## config.mk

```make
export PLATFORM = ihp-sg13g2
export DESIGN_NAME = fetch_pc_gen_flat
export DESIGN_NICKNAME = d
export VERILOG_FILES = /design/src/rtl/fetch_pc_gen_pkg.sv /design/src/rtl/fetch_pc_gen_if.sv /design/src/rtl/fetch_pc_gen_redirect_arb.sv /design/src/rtl/fetch_pc_gen.sv /design/src/flat_wrapper.sv
export SDC_FILE = /design/constraint.sdc
export NUM_CORES = 1
export LEC_CHECK = 0
export BUFFER_PORTS_ARGS = -buffer_cell sg13g2_buf_4
export CELL_PAD_IN_SITES_DETAIL_PLACEMENT = 1
export CELL_PAD_IN_SITES_GLOBAL_PLACEMENT = 1
export CORE_MARGIN = 20
export CORE_UTILIZATION = 40
export CTS_BUF_LIST = sg13g2_buf_8
export DETAILED_ROUTE_END_ITERATION = 8
export GPL_TIMING_DRIVEN = 0
export HOLD_SLACK_MARGIN = 0.05
export PLACE_DENSITY_LB_ADDON = 0.08
export SLEW_MARGIN = 20
export SYNTH_ARGS = -nofsm -noshare
export SYNTH_HDL_FRONTEND = slang
export SYNTH_SLANG_ARGS = --single-unit
```

## constraint.sdc

```tcl
create_clock -name i_clk -period 2.2 [get_ports i_clk]
set_clock_uncertainty 0.05 [all_clocks]
set_input_delay 0.22 -clock i_clk [delete_from_list [all_inputs] [get_ports i_clk]]
set_output_delay 0.22 -clock i_clk [all_outputs]
set_load 0.005 [all_outputs]
```

## src/rtl/fetch_pc_gen_pkg.sv

```systemverilog
// risXv_macro: definitions shared by the fetch PC generator slice.
//   pc_state_e      - PC generator FSM states
//   BOOT_PC_DEFAULT - boot PC used when BOOT_PC is not overridden
//   slot_count()    - number of 4-byte slots in a fetch block
package risXv_macro;

  typedef enum logic [1:0] {
    ST_BOOT = 2'd0,
    ST_RUN  = 2'd1,
    ST_PEND = 2'd2
  } pc_state_e;

  localparam logic [63:0] BOOT_PC_DEFAULT = 64'h0000_0000_8000_0000;

  function automatic int slot_count(input int fetch_bytes);
    return fetch_bytes / 4;
  endfunction

endpackage

```

## src/rtl/fetch_pc_gen_if.sv

```systemverilog
// Fetch PC generator bus: redirect/stall inputs from the back end, the
// fetch handshake, and the generated fetch request.
//   master - the PC generator (drives o_pcGen_*)
//   slave  - the environment (drives i_*)
interface fetch_pc_gen_if #(
  parameter int XLEN         = 64,
  parameter int FETCH_BYTES  = 16,
  parameter int NUM_REDIRECT = 3,
  parameter int EPOCH_W      = 3
);

  logic                                 i_stall;
  logic [NUM_REDIRECT-1:0]              i_redirect_valid;
  logic [NUM_REDIRECT-1:0][XLEN-1:0]    i_redirect_pc;
  logic                                 i_fetch_ready;
  logic                                 o_pcGen_valid;
  logic [XLEN-1:0]                      o_pcGen_cPc;
  logic [XLEN-1:0]                      o_pcGen_npc;
  logic [FETCH_BYTES/4-1:0]             o_pcGen_mask;
  logic [EPOCH_W-1:0]                   o_pcGen_epoch;

  modport master (
    input  i_stall, i_redirect_valid, i_redirect_pc, i_fetch_ready,
    output o_pcGen_valid, o_pcGen_cPc, o_pcGen_npc, o_pcGen_mask, o_pcGen_epoch
  );

  modport slave (
    output i_stall, i_redirect_valid, i_redirect_pc, i_fetch_ready,
    input  o_pcGen_valid, o_pcGen_cPc, o_pcGen_npc, o_pcGen_mask, o_pcGen_epoch
  );

endinterface

```

## src/rtl/fetch_pc_gen_redirect_arb.sv

```systemverilog
// redirect_arb: fixed-priority arbiter over the redirect channels.
// Channel 0 has the highest priority. The selected target comes out
// 4-byte aligned.
//   i_valid - per-channel redirect request
//   i_pc    - per-channel redirect target
//   o_any   - at least one channel requests
//   o_pc    - target of the winning channel, bits [1:0] cleared
module redirect_arb #(
  parameter int XLEN         = 64,
  parameter int NUM_REDIRECT = 3
) (
  input  logic [NUM_REDIRECT-1:0]           i_valid,
  input  logic [NUM_REDIRECT-1:0][XLEN-1:0] i_pc,
  output logic                              o_any,
  output logic [XLEN-1:0]                   o_pc
);

  logic [NUM_REDIRECT-1:0] grant;
  logic [XLEN-1:0]         sel;

  // Isolate the lowest set bit: one-hot grant to the lowest-index requester.
  assign grant = i_valid & (~i_valid + NUM_REDIRECT'(1));

  always_comb begin
    sel = '0;
    for (int i = 0; i < NUM_REDIRECT; i++) begin
      if (grant[i]) begin
        sel = sel | (i_pc[i] & ~XLEN'(3));
      end
    end
  end

  assign o_any = |i_valid;
  assign o_pc  = sel;

endmodule

```

## src/rtl/fetch_pc_gen.sv

```systemverilog
// fetch_pc_gen: generates the fetch block PC, slot mask and redirect epoch.
//   i_clk, i_rst      - clock, synchronous active-high reset
//   pc_if (master)    - i_stall, i_redirect_valid/pc, i_fetch_ready in;
//                       o_pcGen_valid/cPc/npc/mask/epoch out
//
// state   | meaning
// BOOT    | one idle cycle after reset, no request
// RUN     | presenting requests (unless stalled)
// PEND    | a redirect arrived under stall; target waits in pend_q
module fetch_pc_gen
  import risXv_macro::*;
#(
  parameter int              XLEN         = 64,
  parameter int              FETCH_BYTES  = 16,
  parameter int              NUM_REDIRECT = 3,
  parameter int              EPOCH_W      = 3,
  parameter logic [XLEN-1:0] BOOT_PC      = XLEN'(BOOT_PC_DEFAULT)
) (
  input  logic               i_clk,
  input  logic               i_rst,
  fetch_pc_gen_if.master     pc_if
);

  localparam int              SLOTS = slot_count(FETCH_BYTES);
  localparam logic [XLEN-1:0] BLK   = XLEN'(FETCH_BYTES);

  pc_state_e          state_q, state_d;
  logic [XLEN-1:0]    pc_q, pc_d;
  logic [XLEN-1:0]    pend_q, pend_d;
  logic [EPOCH_W-1:0] epoch_q, epoch_d;

  logic               redir_any;
  logic [XLEN-1:0]    redir_tgt;
  logic               valid;
  logic [XLEN-1:0]    pc_adv;
  logic [XLEN-1:0]    slot_idx;
  logic [SLOTS-1:0]   mask;

  redirect_arb #(
    .XLEN         (XLEN),
    .NUM_REDIRECT (NUM_REDIRECT)
  ) u_redirect_arb (
    .i_valid (pc_if.i_redirect_valid),
    .i_pc    (pc_if.i_redirect_pc),
    .o_any   (redir_any),
    .o_pc    (redir_tgt)
  );

  // Gated by i_rst so the request is quiet even before the first reset edge.
  assign valid  = !i_rst && (state_q == ST_RUN) && !pc_if.i_stall;
  // Next aligned block; natural XLEN overflow gives the wrap to 0.
  assign pc_adv = (pc_q & ~(BLK - XLEN'(1))) + BLK;

  assign slot_idx = (pc_q & (BLK - XLEN'(1))) >> 2;

  always_comb begin
    mask = '0;
    for (int k = 0; k < SLOTS; k++) begin
      mask[k] = (XLEN'(k) >= slot_idx);
    end
  end

  always_comb begin
    state_d = state_q;
    pc_d    = pc_q;
    pend_d  = pend_q;
    epoch_d = epoch_q + {{(EPOCH_W-1){1'b0}}, redir_any};
    if (i_rst) begin
      state_d = ST_BOOT;
      pc_d    = BOOT_PC;
      pend_d  = '0;
      epoch_d = '0;
    end else if (redir_any) begin
      if (pc_if.i_stall) begin
        pend_d  = redir_tgt;
        state_d = ST_PEND;
      end else begin
        pc_d    = redir_tgt;
        state_d = ST_RUN;
      end
    end else if ((state_q == ST_PEND) && !pc_if.i_stall) begin
      pc_d    = pend_q;
      state_d = ST_RUN;
    end else if (state_q == ST_BOOT) begin
      // BOOT lasts exactly one cycle, stalled or not.
      state_d = ST_RUN;
    end else if (valid && pc_if.i_fetch_ready) begin
      pc_d = pc_adv;
    end
  end

  always_ff @(posedge i_clk) begin
    if (i_rst) begin
      state_q <= ST_BOOT;
      pc_q    <= BOOT_PC;
      pend_q  <= '0;
      epoch_q <= '0;
    end else begin
      state_q <= state_d;
      pc_q    <= pc_d;
      pend_q  <= pend_d;
      epoch_q <= epoch_d;
    end
  end

  assign pc_if.o_pcGen_valid = valid;
  assign pc_if.o_pcGen_cPc   = pc_q;
  assign pc_if.o_pcGen_npc   = pc_d;
  assign pc_if.o_pcGen_mask  = mask;
  assign pc_if.o_pcGen_epoch = epoch_q;

endmodule

```

## src/flat_wrapper.sv

```systemverilog
// flat-port wrapper written by rule: the top's interface ports become plain ports
module fetch_pc_gen_flat import risXv_macro::*;
#(
  parameter int              XLEN         = 64,
  parameter int              FETCH_BYTES  = 16,
  parameter int              NUM_REDIRECT = 3,
  parameter int              EPOCH_W      = 3,
  parameter logic [XLEN-1:0] BOOT_PC      = XLEN'(BOOT_PC_DEFAULT)
)
  (i_clk, i_rst, pc_if_i_stall, pc_if_i_redirect_valid, pc_if_i_redirect_pc, pc_if_i_fetch_ready, pc_if_o_pcGen_valid, pc_if_o_pcGen_cPc, pc_if_o_pcGen_npc, pc_if_o_pcGen_mask, pc_if_o_pcGen_epoch);
  fetch_pc_gen_if #(.XLEN(XLEN), .FETCH_BYTES(FETCH_BYTES), .NUM_REDIRECT(NUM_REDIRECT), .EPOCH_W(EPOCH_W)) pc_if_i ();
  input  logic i_clk;
  input  logic i_rst;
  input wire logic [$bits(pc_if_i.i_stall)-1:0] pc_if_i_stall;
  input wire logic [$bits(pc_if_i.i_redirect_valid)-1:0] pc_if_i_redirect_valid;
  input wire logic [$bits(pc_if_i.i_redirect_pc)-1:0] pc_if_i_redirect_pc;
  input wire logic [$bits(pc_if_i.i_fetch_ready)-1:0] pc_if_i_fetch_ready;
  output wire logic [$bits(pc_if_i.o_pcGen_valid)-1:0] pc_if_o_pcGen_valid;
  output wire logic [$bits(pc_if_i.o_pcGen_cPc)-1:0] pc_if_o_pcGen_cPc;
  output wire logic [$bits(pc_if_i.o_pcGen_npc)-1:0] pc_if_o_pcGen_npc;
  output wire logic [$bits(pc_if_i.o_pcGen_mask)-1:0] pc_if_o_pcGen_mask;
  output wire logic [$bits(pc_if_i.o_pcGen_epoch)-1:0] pc_if_o_pcGen_epoch;
  assign pc_if_i.i_stall = pc_if_i_stall;
  assign pc_if_i.i_redirect_valid = pc_if_i_redirect_valid;
  assign pc_if_i.i_redirect_pc = pc_if_i_redirect_pc;
  assign pc_if_i.i_fetch_ready = pc_if_i_fetch_ready;
  assign pc_if_o_pcGen_valid = pc_if_i.o_pcGen_valid;
  assign pc_if_o_pcGen_cPc = pc_if_i.o_pcGen_cPc;
  assign pc_if_o_pcGen_npc = pc_if_i.o_pcGen_npc;
  assign pc_if_o_pcGen_mask = pc_if_i.o_pcGen_mask;
  assign pc_if_o_pcGen_epoch = pc_if_i.o_pcGen_epoch;
  fetch_pc_gen #(.XLEN(XLEN), .FETCH_BYTES(FETCH_BYTES), .NUM_REDIRECT(NUM_REDIRECT), .EPOCH_W(EPOCH_W), .BOOT_PC(BOOT_PC)) u_core (.i_clk(i_clk), .i_rst(i_rst), .pc_if(pc_if_i));
endmodule
```

==> results of run 1 <==
[metrics by stage]
step | hold slack, ns | area [µm²] | cells | util, %
global placement | 0.228 | 22200 | 1631 | 54.6
CTS | 0.121 | 25700 | 1930 | 63.3
global route | 0.110 | 26400 | 1953 | 65.0
detailed placement | 0.238 | 22900 | 1734 | 56.4
finish | 0.136 | 26400 | 1953 | 65.0
floorplan | 0.222 | 17500 | 1307 | -
[worst min path at each step]
stage	cells past startpoint	slack, ns	end
detailed placement	2	0.24	u_core.pend_q[54]
CTS	3	0.12	u_core.pend_q[18]
global route	3	0.11	u_core.pend_q[18]
global placement	1	0.23	u_core.pc_if.o_pcGen_cPc[1]
finish	3	0.14	u_core.pend_q[18]
floorplan	1	0.22	u_core.pc_if.o_pcGen_cPc[0]
[final cells by class]
type | count | share of cell area, %
Sequential cell | 131 | 24.5
Clock buffer | 49 | 4.38
Multi-Input combinational cell | 895 | 34.6
Buffer | 118 | 4.07
Timing Repair Buffer | 603 | 28.3
Inverter | 22 | 0.454
Tie cell | 132 | 3.63
Clock inverter | 3 | 0.0619
[critical path: stages (launching register included)]
cell and delay [ns]:
dfrbpq_2 0.19, nand4_1 0.12, buf_2 0.11, nor4_2 0.10
buf_2 0.15, nand4_1 0.15, buf_4 0.14, buf_16 0.09
buf_16 0.08, buf_16 0.07, buf_16 0.08, nor3_2 0.10
xnor2_1 0.12, buf_1 0.09, buf_1 0.06, buf_1 0.07
buf_1 0.07, buf_1 0.08, buf_1 0.08, buf_1 0.08
buf_1 0.08, a221oi_1 0.18
[layout by cell type, fill, tap and decap left out, types with 5 or more instances in the layout]
cell type    n
dfrbpq_1   103
inv_1       25
xnor2_1     33
a21oi_1     90
nand2_1    212
o21ai_1    169
nor2_1      26
buf_8       67
and2_1       9
xor2_1      19
buf_2       42
nor3_2      17
a221oi_1   117
buf_4      341
nor2b_1     15
nor4_2       8
nor3_1      19
nor2_2       5
nand3_1     11
tiehi      132
mux2_1       5
dfrbpq_2    28
nand4_1     13
a22oi_1     55
buf_1      308
nand2b_1    40
buf_16      12
[layer usage]
metal	up-vias	track usage, %
Metal5	-	0
Metal3	913	27.5
Metal4	25	3.21
Metal2	6342	39.4
Metal1	5825	-
[power breakdown]
part           switching [mW]  internal, mW
registers               0.106          3.43
logic                   0.771         0.651
clock network           0.919          1.63
total                    1.80          5.72
[sequential cells by signal, summed over array words and instances, names as in the netlist]
register and cells:
u_core.pend_q 62, u_core.pc_if.o_pcGen_epoch 3, u_core.state_q 2, u_core.pc_if.o_pcGen_cPc 64
[timing repair]
| item | CTS | global route |
|---|---|---|
| resized for setup | 108 | 90 |
| gates cloned | 0 | 0 |
| setup endpoints to repair | 72 | 67 |
| setup buffers | 159 | 66 |
| pin swaps | 70 | 76 |
[logic make-up after synthesis]
family | share of synthesized area (%)
compound gates | 28.3
buf+inv | 6.93
mux | 0.550
other cells | 0.0440
flops | 38.9
xor+xnor | 4.58
simple gates | 20.7
==> impl_metrics.json, run 1 <==
{
  "io_buffers": 324,
  "antenna_left": 0,
  "top_layer": "Metal5",
  "maxClockFrequency_mhz": 394,
  "synth_top_area_share_pct": 38.9,
  "synth-seq-cells": 131,
  "synth_area_leaders": "dfrbpq_1 39%, a221oi_1 10%, nand2_1 9.5%",
  "syn_area_per_cell_um2": 14.0,
  "grtUsageTotal_pct": 17.1,
  "ioPinCount": 335,
  "power_mw": 7.51,
  "grt_pass1_vias": 12638,
  "critPathLaunchType": "flip-flop",
  "holdCritStartpoint": "i_rst",
  "finalHoldViolations": 0,
  "drv_slew": 0,
  "drt-total-wl_um": 82600,
  "synth_most_common_cell": "nand2_1",
  "synth-warning-count": 1,
  "antenna_found_initial": 0,
  "dr.pass1.iters": 5,
  "place_ws_ns": -0.566,
  "fin_tns_setup_ns": -6.47,
  "violations": "max-fanout violations, negative setup slack",
  "netlist_area_um2": 16500,
  "first_iter_violations": 1143,
  "overflow": 0,
  "synthTopCellsByCount": "216 x nand2_1, 169 x o21ai_1, 131 x dfrbpq_1",
  "clock_sinks": 131,
  "fp.dieH_um": 243,
  "path_class": "flip-flop to flip-flop",
  "fin_nets": 2151,
  "rrSetupSlack_ns": -0.34,
  "r2r-start": "u_core.pc_if.o_pcGen_cPc[6]",
  "status": "finished, violations left",
  "drv_fanout": 1,
  "rows": 53,
  "clock_latency_ns": 0.32,
  "grt_max_degree": 17,
  "dp_hpwl_um": 60500,
  "cts_buffers": 49,
  "syn_inst": 1176,
  "synth_area_leader_cell": "dfrbpq_1",
  "slew_headroom_pct": 83.0,
  "wl_metal4_um": 8950,
  "route.metal3.wl_um": 35600,
  "seqCellArea_um2": 6470,
  "die_w_um": 243,
  "nFillCells": 2837,
  "cts_tree": "built",
  "wl_per_cell_um": 42.3,
  "start_util_pct": 40.7,
  "grt_pass1_wl_um": 110000,
  "clkTransAtPathRegs_ns": 0.03,
  "ys_types": 31,
  "final.min_clock_period_ns": 2.54,
  "pwr_density_cell_nw_per_um2": 285,
  "cp.required_ns": 2.29,
  "setup_violations": 39,
  "tightest_slew_ns": 0.427,
  "max_cap_violations": 0,
  "critPathCapture": "u_core.pc_if.o_pcGen_cPc[62]",
  "synth_ff_type": "dfrbpq_1",
  "ctsHoldBuffers": 0,
  "drive_gt1_share_pct": 27.2,
  "drt-vias-per-instance": 6.71,
  "gp_congestion": 0.586,
  "ir_drop_mv": 7.85,
  "r2r_cells": 21,
  "cp.arrival_ns": 2.63,
  "multi_input_area_um2": 9130,
  "cts_root_buffer": "buf_8",
  "h-tree-depth": 5,
  "die_area_um2": 59100,
  "num_tap_cells": 0,
  "diodes": 0,
  "min_path_type": "input port to flip-flop",
  "post-route-period-util_pct": 115,
  "wl_metal2_um": 37800,
  "fp.coreArea_um2": 40600,
  "vias": 13105,
  "cts_max_path_buffers": 3,
  "finalWorstSetupSlack_ns": -0.338,
  "leakagePower_nw": 861,
  "remaining_drc_errors": 0,
  "synth-seq-area-share_pct": 38.9,
  "cp-startpoint": "u_core.pc_if.o_pcGen_cPc[6]",
  "critPathCaptureType": "flip-flop",
  "reg2reg_to": "u_core.pc_if.o_pcGen_cPc[62]",
  "area_delta_synth_final_pct": 59.9,
  "worstPathMaxFanout": 8,
  "rsz0062_at_grt": "true"
}
Power figures use the tool's default switching activity.
==> inputs of run 2 (changes only) <==
--- a/config.mk
+++ b/config.mk
@@ -8,7 +8,7 @@
 export BUFFER_PORTS_ARGS = -buffer_cell sg13g2_buf_4
 export CELL_PAD_IN_SITES_DETAIL_PLACEMENT = 1
 export CELL_PAD_IN_SITES_GLOBAL_PLACEMENT = 1
-export CORE_MARGIN = 20
+export CORE_MARGIN = 25
 export CORE_UTILIZATION = 40
 export CTS_BUF_LIST = sg13g2_buf_8
 export DETAILED_ROUTE_END_ITERATION = 8
==> run 2 against run 1 <==
  * Critical path depth is 8 lower
  * The flow still finishes with violations (max-fanout violations, negative setup slack)
  * Critical endpoint is now pc_if_o_pcGen_npc[62]
  * Power fell by 0.99%
  * Global-route usage fell by 1.1 points
  * Sequential share of layout area is 0.35 points higher
  * Utilization shrank 1.1 points
  * Die area increased by 8.4%
==> impl_metrics.json, run 2 (same netlist as run 1, synthesis figures left out) <==
{
  "status": "finished, violations left",
  "violations": "max-fanout violations, negative setup slack",
  "antenna_found_initial": 0,
  "final.min_clock_period_ns": 2.47,
  "min_path_type": "input port to flip-flop",
  "leakagePower_nw": 891,
  "clock_sinks": 131,
  "finalWorstSetupSlack_ns": -0.273,
  "die_w_um": 253,
  "die_area_um2": 64100,
  "ir_drop_mv": 5.41,
  "dr.pass1.iters": 8,
  "fp.dieH_um": 253,
  "wl_metal2_um": 37100,
  "num_tap_cells": 0,
  "cp.arrival_ns": 2.20,
  "drv_fanout": 1,
  "rows": 53,
  "overflow": 0,
  "post-route-util_pct": 64.0,
  "first_iter_violations": 1136,
  "largest_register_ffs": 64,
  "r2r-start": "u_core.pc_if.o_pcGen_cPc[28]",
  "critPathCaptureType": "primary output",
  "cp-startpoint": "u_core.pc_if.o_pcGen_cPc[28]",
  "maxClockFrequency_mhz": 404,
  "worstPathMaxFanout": 6,
  "grtUsageTotal_pct": 16.0,
  "grt_max_degree": 17,
  "fin_nets": 2127,
  "dp_hpwl_um": 62500,
  "area_delta_synth_final_pct": 57.3,
  "post-route-period-util_pct": 112,
  "critPathMaxStageDelay_ns": 0.24,
  "final_common_cell": "buf_4",
  "critPathLaunchType": "flip-flop",
  "start_util_pct": 40.7,
  "drv_slew": 0,
  "gp_congestion": 0.602,
  "critPathSlowestCell": "a221oi_1",
  "layout_common_cells": "338 x buf_4, 295 x buf_1, 211 x nand2_1, 169 x o21ai_1, 132 x tiehi",
  "wl_per_cell_um": 42.0,
  "cpLargestDelayFamily": "buffers and inverters",
  "cts_max_path_buffers": 3,
  "worst-path-buf-inv": 7,
  "vias": 12870,
  "nFillCells": 2857,
  "cts_root_buffer": "buf_8",
  "wl_metal4_um": 7820,
  "diodes": 0,
  "antenna_left": 0,
  "ioPinCount": 335,
  "drive_gt1_share_pct": 26.5,
  "setup_violations": 42,
  "pwr_density_cell_nw_per_um2": 287,
  "cts_buffers": 49,
  "drt-total-wl_um": 81000,
  "path_cells": "buf_8 > nand4_1 > nor4_2 > nand4_1 > buf_4 > buf_16 > buf_16 > buf_16 > nor3_2 > xnor2_1 > buf_1 > a221oi_1 > buf_4",
  "grt_pass1_vias": 12601,
  "slew_headroom_pct": 82.9,
  "clock_latency_ns": 0.31,
  "remaining_drc_errors": 0,
  "route.metal3.wl_um": 35900,
  "rsz0062_at_grt": "true",
  "crit_path_frequent_cell": "buf_16",
  "max_cap_violations": 0,
  "h-tree-depth": 5,
  "drt-vias-per-instance": 6.67,
  "power_mw": 7.44,
  "cts_tree": "built",
  "clkTransAtPathRegs_ns": 0.03,
  "fp.coreArea_um2": 40600,
  "io_buffers": 324,
  "cp.required_ns": 1.93,
  "tightest_slew_ns": 0.429,
  "grt_pass1_wl_um": 113000,
  "finalHoldViolations": 0,
  "path_class": "flip-flop to primary output",
  "holdCritStartpoint": "i_rst",
  "ctsHoldBuffers": 0
}
-- run 2: metal layers --
layer | vias to the layer above | track usage (%) | share of wire [%]
Metal1 | 5786 | - | -
Metal2 | 6215 | 37.9 | 46
Metal3 | 839 | 25.4 | 44
Metal4 | 30 | 2.18 | 9.7
Metal5 | - | 0 | 0.34
-- run 2: final timing paths --
kind / end / slack [ns] / depth (start not counted)
worst min-delay path: u_core.pend_q[18] / 0.13 / 3
worst max-delay path: pc_if_o_pcGen_npc[62] / -0.27 / 13
worst max register to register: u_core.pc_if.o_pcGen_cPc[40] / -0.25 / 19
worst min register to register: u_core.pc_if.o_pcGen_cPc[0] / 0.24 / 1
-- run 2: timing repair --
item	4_1_cts	5_1_grt
resized for setup	106	47
pin swaps	66	64
cloned	0	0
endpoints found under the setup margin	71	63
setup buffers	138	54
-- run 2: where the power goes --
group	total (mW)	switching, mW	internal (mW)
Clock	2.52	0.888	1.63
Sequential	3.53	0.101	3.43
Combinational	1.39	0.753	0.635
Total	7.44	1.74	5.70
-- run 2: through the flow --
| step | setup TNS (ns) | setup slack (ns) | instances | hold slack, ns | cell area (µm²) |
|---|---|---|---|---|---|
| 6_report | -5.32 | -0.273 | 1929 | 0.133 | 26000 |
| 5_1_grt | -10.55 | -0.385 | 1929 | 0.108 | 26000 |
| 4_1_cts | -2.06 | -0.143 | 1910 | 0.109 | 25600 |
| 3_5_place_dp | -29.31 | -0.648 | 1734 | 0.239 | 22900 |
| 3_3_place_gp | -0.169 | -0.0910 | 1631 | 0.230 | 22200 |
| 2_1_floorplan | 0 | 0.556 | 1307 | 0.222 | 17500 |
-- run 2: worst min-delay path: stages --
cell and delay [ns]:
buf_8 0.06, buf_1 0.12, a21oi_1 0.05
-- run 2: layout make-up --
cell class              instances  area [µm²]  area share (%)
tie cells                     132         958            3.69
clock buffers                  49        1160            4.45
multi-input cells             895        9120            35.1
inverters                      22         120           0.461
clock inverters                 3        16.3          0.0629
flip-flops and latches        131        6460            24.9
plain buffers                 122        1140            4.39
repair buffers                575        6990            26.9
==> inputs of run 3 (changes only) <==
==> constraint.sdc (replaced) <==
create_clock -name i_clk -period 2.3 [get_ports i_clk]
set_clock_uncertainty 0.05 [all_clocks]
set_input_delay 0.23 -clock i_clk [delete_from_list [all_inputs] [get_ports i_clk]]
set_output_delay 0.23 -clock i_clk [all_outputs]
set_load 0.005 [all_outputs]
==> run 3 against run 2 <==
  * Via count is 0.12% higher
  * Combinational power down 6%
  * Count of clock-buffer cells in the layout did not move
  * The run still ends with max-fanout violations, negative setup slack unresolved
==> impl_metrics.json, run 3 (same netlist as run 1, synthesis figures left out) <==
{
  "drt-total-wl_um": 81100,
  "setup_violations": 28,
  "cts_root_buffer": "buf_8",
  "maxClockFrequency_mhz": 393,
  "place_area_um2": 22900,
  "post-route-period-util_pct": 111,
  "finalHoldViolations": 0,
  "start_util_pct": 40.7,
  "path_class": "flip-flop to primary output",
  "cp.required_ns": 2.02,
  "critPathSlowestCell": "nor4_2",
  "fp.dieH_um": 253,
  "top_layer": "Metal5",
  "place_ws_ns": -0.568,
  "internal_power_mw": 5.44,
  "violations": "max-fanout violations, negative setup slack",
  "grt_max_degree": 17,
  "gp_congestion": 0.602,
  "h-tree-depth": 5,
  "max_cap_violations": 0,
  "rows": 53,
  "grt_pass1_wl_um": 113000,
  "tightest_slew_ns": 0.420,
  "min_path_type": "input port to flip-flop",
  "dpl.cell_count": 1734,
  "clkTransAtPathRegs_ns": 0.03,
  "holdWs_ns": 0.142,
  "cts_buffers": 49,
  "critPathMaxStageDelay_ns": 0.24,
  "route.metal3.wl_um": 35900,
  "cts_tree": "built",
  "p_sw_share_pct": 23.5,
  "path_cells": "buf_4 > nand4_1 > nor4_2 > nand4_1 > buf_4 > buf_16 > buf_1 > buf_8 > nor4_2 > xnor2_1 > a221oi_1 > buf_4",
  "wl_metal2_um": 36900,
  "cts_max_path_buffers": 3,
  "comb_power_share_pct": 18.4,
  "rsz0062_at_grt": "true",
  "antenna_found_initial": 0,
  "seqPwrFrac_pct": 47.5,
  "dp_hpwl_um": 62500,
  "overflow": 0,
  "leakagePower_nw": 896,
  "wl_metal4_um": 7920,
  "finalWorstSetupSlack_ns": -0.246,
  "critPathCaptureType": "primary output",
  "final.min_clock_period_ns": 2.55,
  "crit_path_frequent_cell": "buf_4",
  "cp.arrival_ns": 2.27,
  "ioPinCount": 335,
  "die_area_um2": 64100,
  "area_delta_synth_final_pct": 57.0,
  "wl_per_cell_um": 42.2,
  "slew_headroom_pct": 83.3,
  "die_w_um": 253,
  "worstPathMaxFanout": 6,
  "diodes": 0,
  "io_buffers": 324,
  "netSwitchingPower_mw": 1.67,
  "stdcell_count": 1921,
  "ctsHoldBuffers": 0,
  "drive_gt1_share_pct": 26.2,
  "clock_sinks": 131,
  "first_iter_violations": 1177,
  "grt_pass1_vias": 12539,
  "drv_fanout": 1,
  "drv_slew": 0,
  "pwr_density_cell_nw_per_um2": 275,
  "clock_latency_ns": 0.31,
  "remaining_drc_errors": 0,
  "status": "finished, violations left",
  "final_common_cell": "buf_4",
  "antenna_left": 0,
  "ir_drop_mv": 8.34,
  "grtUsageTotal_pct": 16.0,
  "fin_nets": 2119,
  "dr.pass1.iters": 5,
  "fin_area_um2": 25900,
  "pwr-share-clk_pct": 34.1,
  "fp.coreArea_um2": 40600,
  "num_tap_cells": 0,
  "drt-vias-per-instance": 6.71,
  "critPathLaunchType": "flip-flop",
  "layout_common_cells": "334 x buf_4, 286 x buf_1, 215 x nand2_1, 169 x o21ai_1, 132 x tiehi",
  "vias": 12885,
  "largest_register_ffs": 64
}
[run 3: through the flow]
step / setup TNS (ns) / total power, mW / util, %
2_1_floorplan: 0 / 3.85 / -
3_3_place_gp: -0.0110 / 4.49 / 54.6
3_5_place_dp: -20.16 / 4.59 / 56.4
4_1_cts: -0.157 / 7.00 / 62.5
5_1_grt: -7.08 / 7.30 / 63.8
6_report: -3.12 / 7.11 / 63.8
[run 3: layout make-up]
| cell class | count | area (µm²) |
|---|---|---|
| plain buffers | 121 | 1100 |
| clock buffers | 49 | 1160 |
| clock inverters | 3 | 16.3 |
| fillers | 2856 | 14700 |
| inverters | 22 | 120 |
| multi-input cells | 895 | 9080 |
| flip-flops and latches | 131 | 6450 |
| tie cells | 132 | 958 |
| repair buffers | 568 | 7010 |
[run 3: final timing paths]
kind / start / end / slack [ns] / depth (start not counted)
setup / recovery: u_core.pc_if.o_pcGen_cPc[28] / pc_if_o_pcGen_npc[63] / -0.25 / 12
hold / removal: i_rst / u_core.pend_q[18] / 0.14 / 3
setup reg to reg: u_core.pc_if.o_pcGen_cPc[28] / u_core.pc_if.o_pcGen_cPc[56] / 0.06 / 18
hold reg to reg: u_core.pc_if.o_pcGen_cPc[0] / u_core.pc_if.o_pcGen_cPc[0] / 0.24 / 1
[run 3: metal layers]
metal	global-route usage (%)	vias to the layer above
Metal5	0	-
Metal4	2.02	41
Metal3	25.4	831
Metal2	38.2	6250
Metal1	-	5763
[run 3: repair_timing]
action / CTS / global route
setup buffers: 113 / 68
resized for setup: 86 / 64
pin swaps: 41 / 70
setup endpoints to repair: 65 / 63
[run 3: critical path, delay by kind of cell, from the launching register on]
family          cells  cell delay (ns)
flops               1             0.20
buf+inv             6             0.67
xor+xnor            1             0.15
compound gates      1             0.16
simple gates        4             0.79
[run 3: power groups by stage]
stage	Sequential [mW]	Combinational [mW]	Clock (mW)
final	3.38	1.31	2.43
after global routing	3.39	1.41	2.50
after CTS	3.37	1.25	2.38
after detailed placement	3.39	1.20	0
after global placement	3.39	1.11	0
after floorplan	3.36	0.493	0
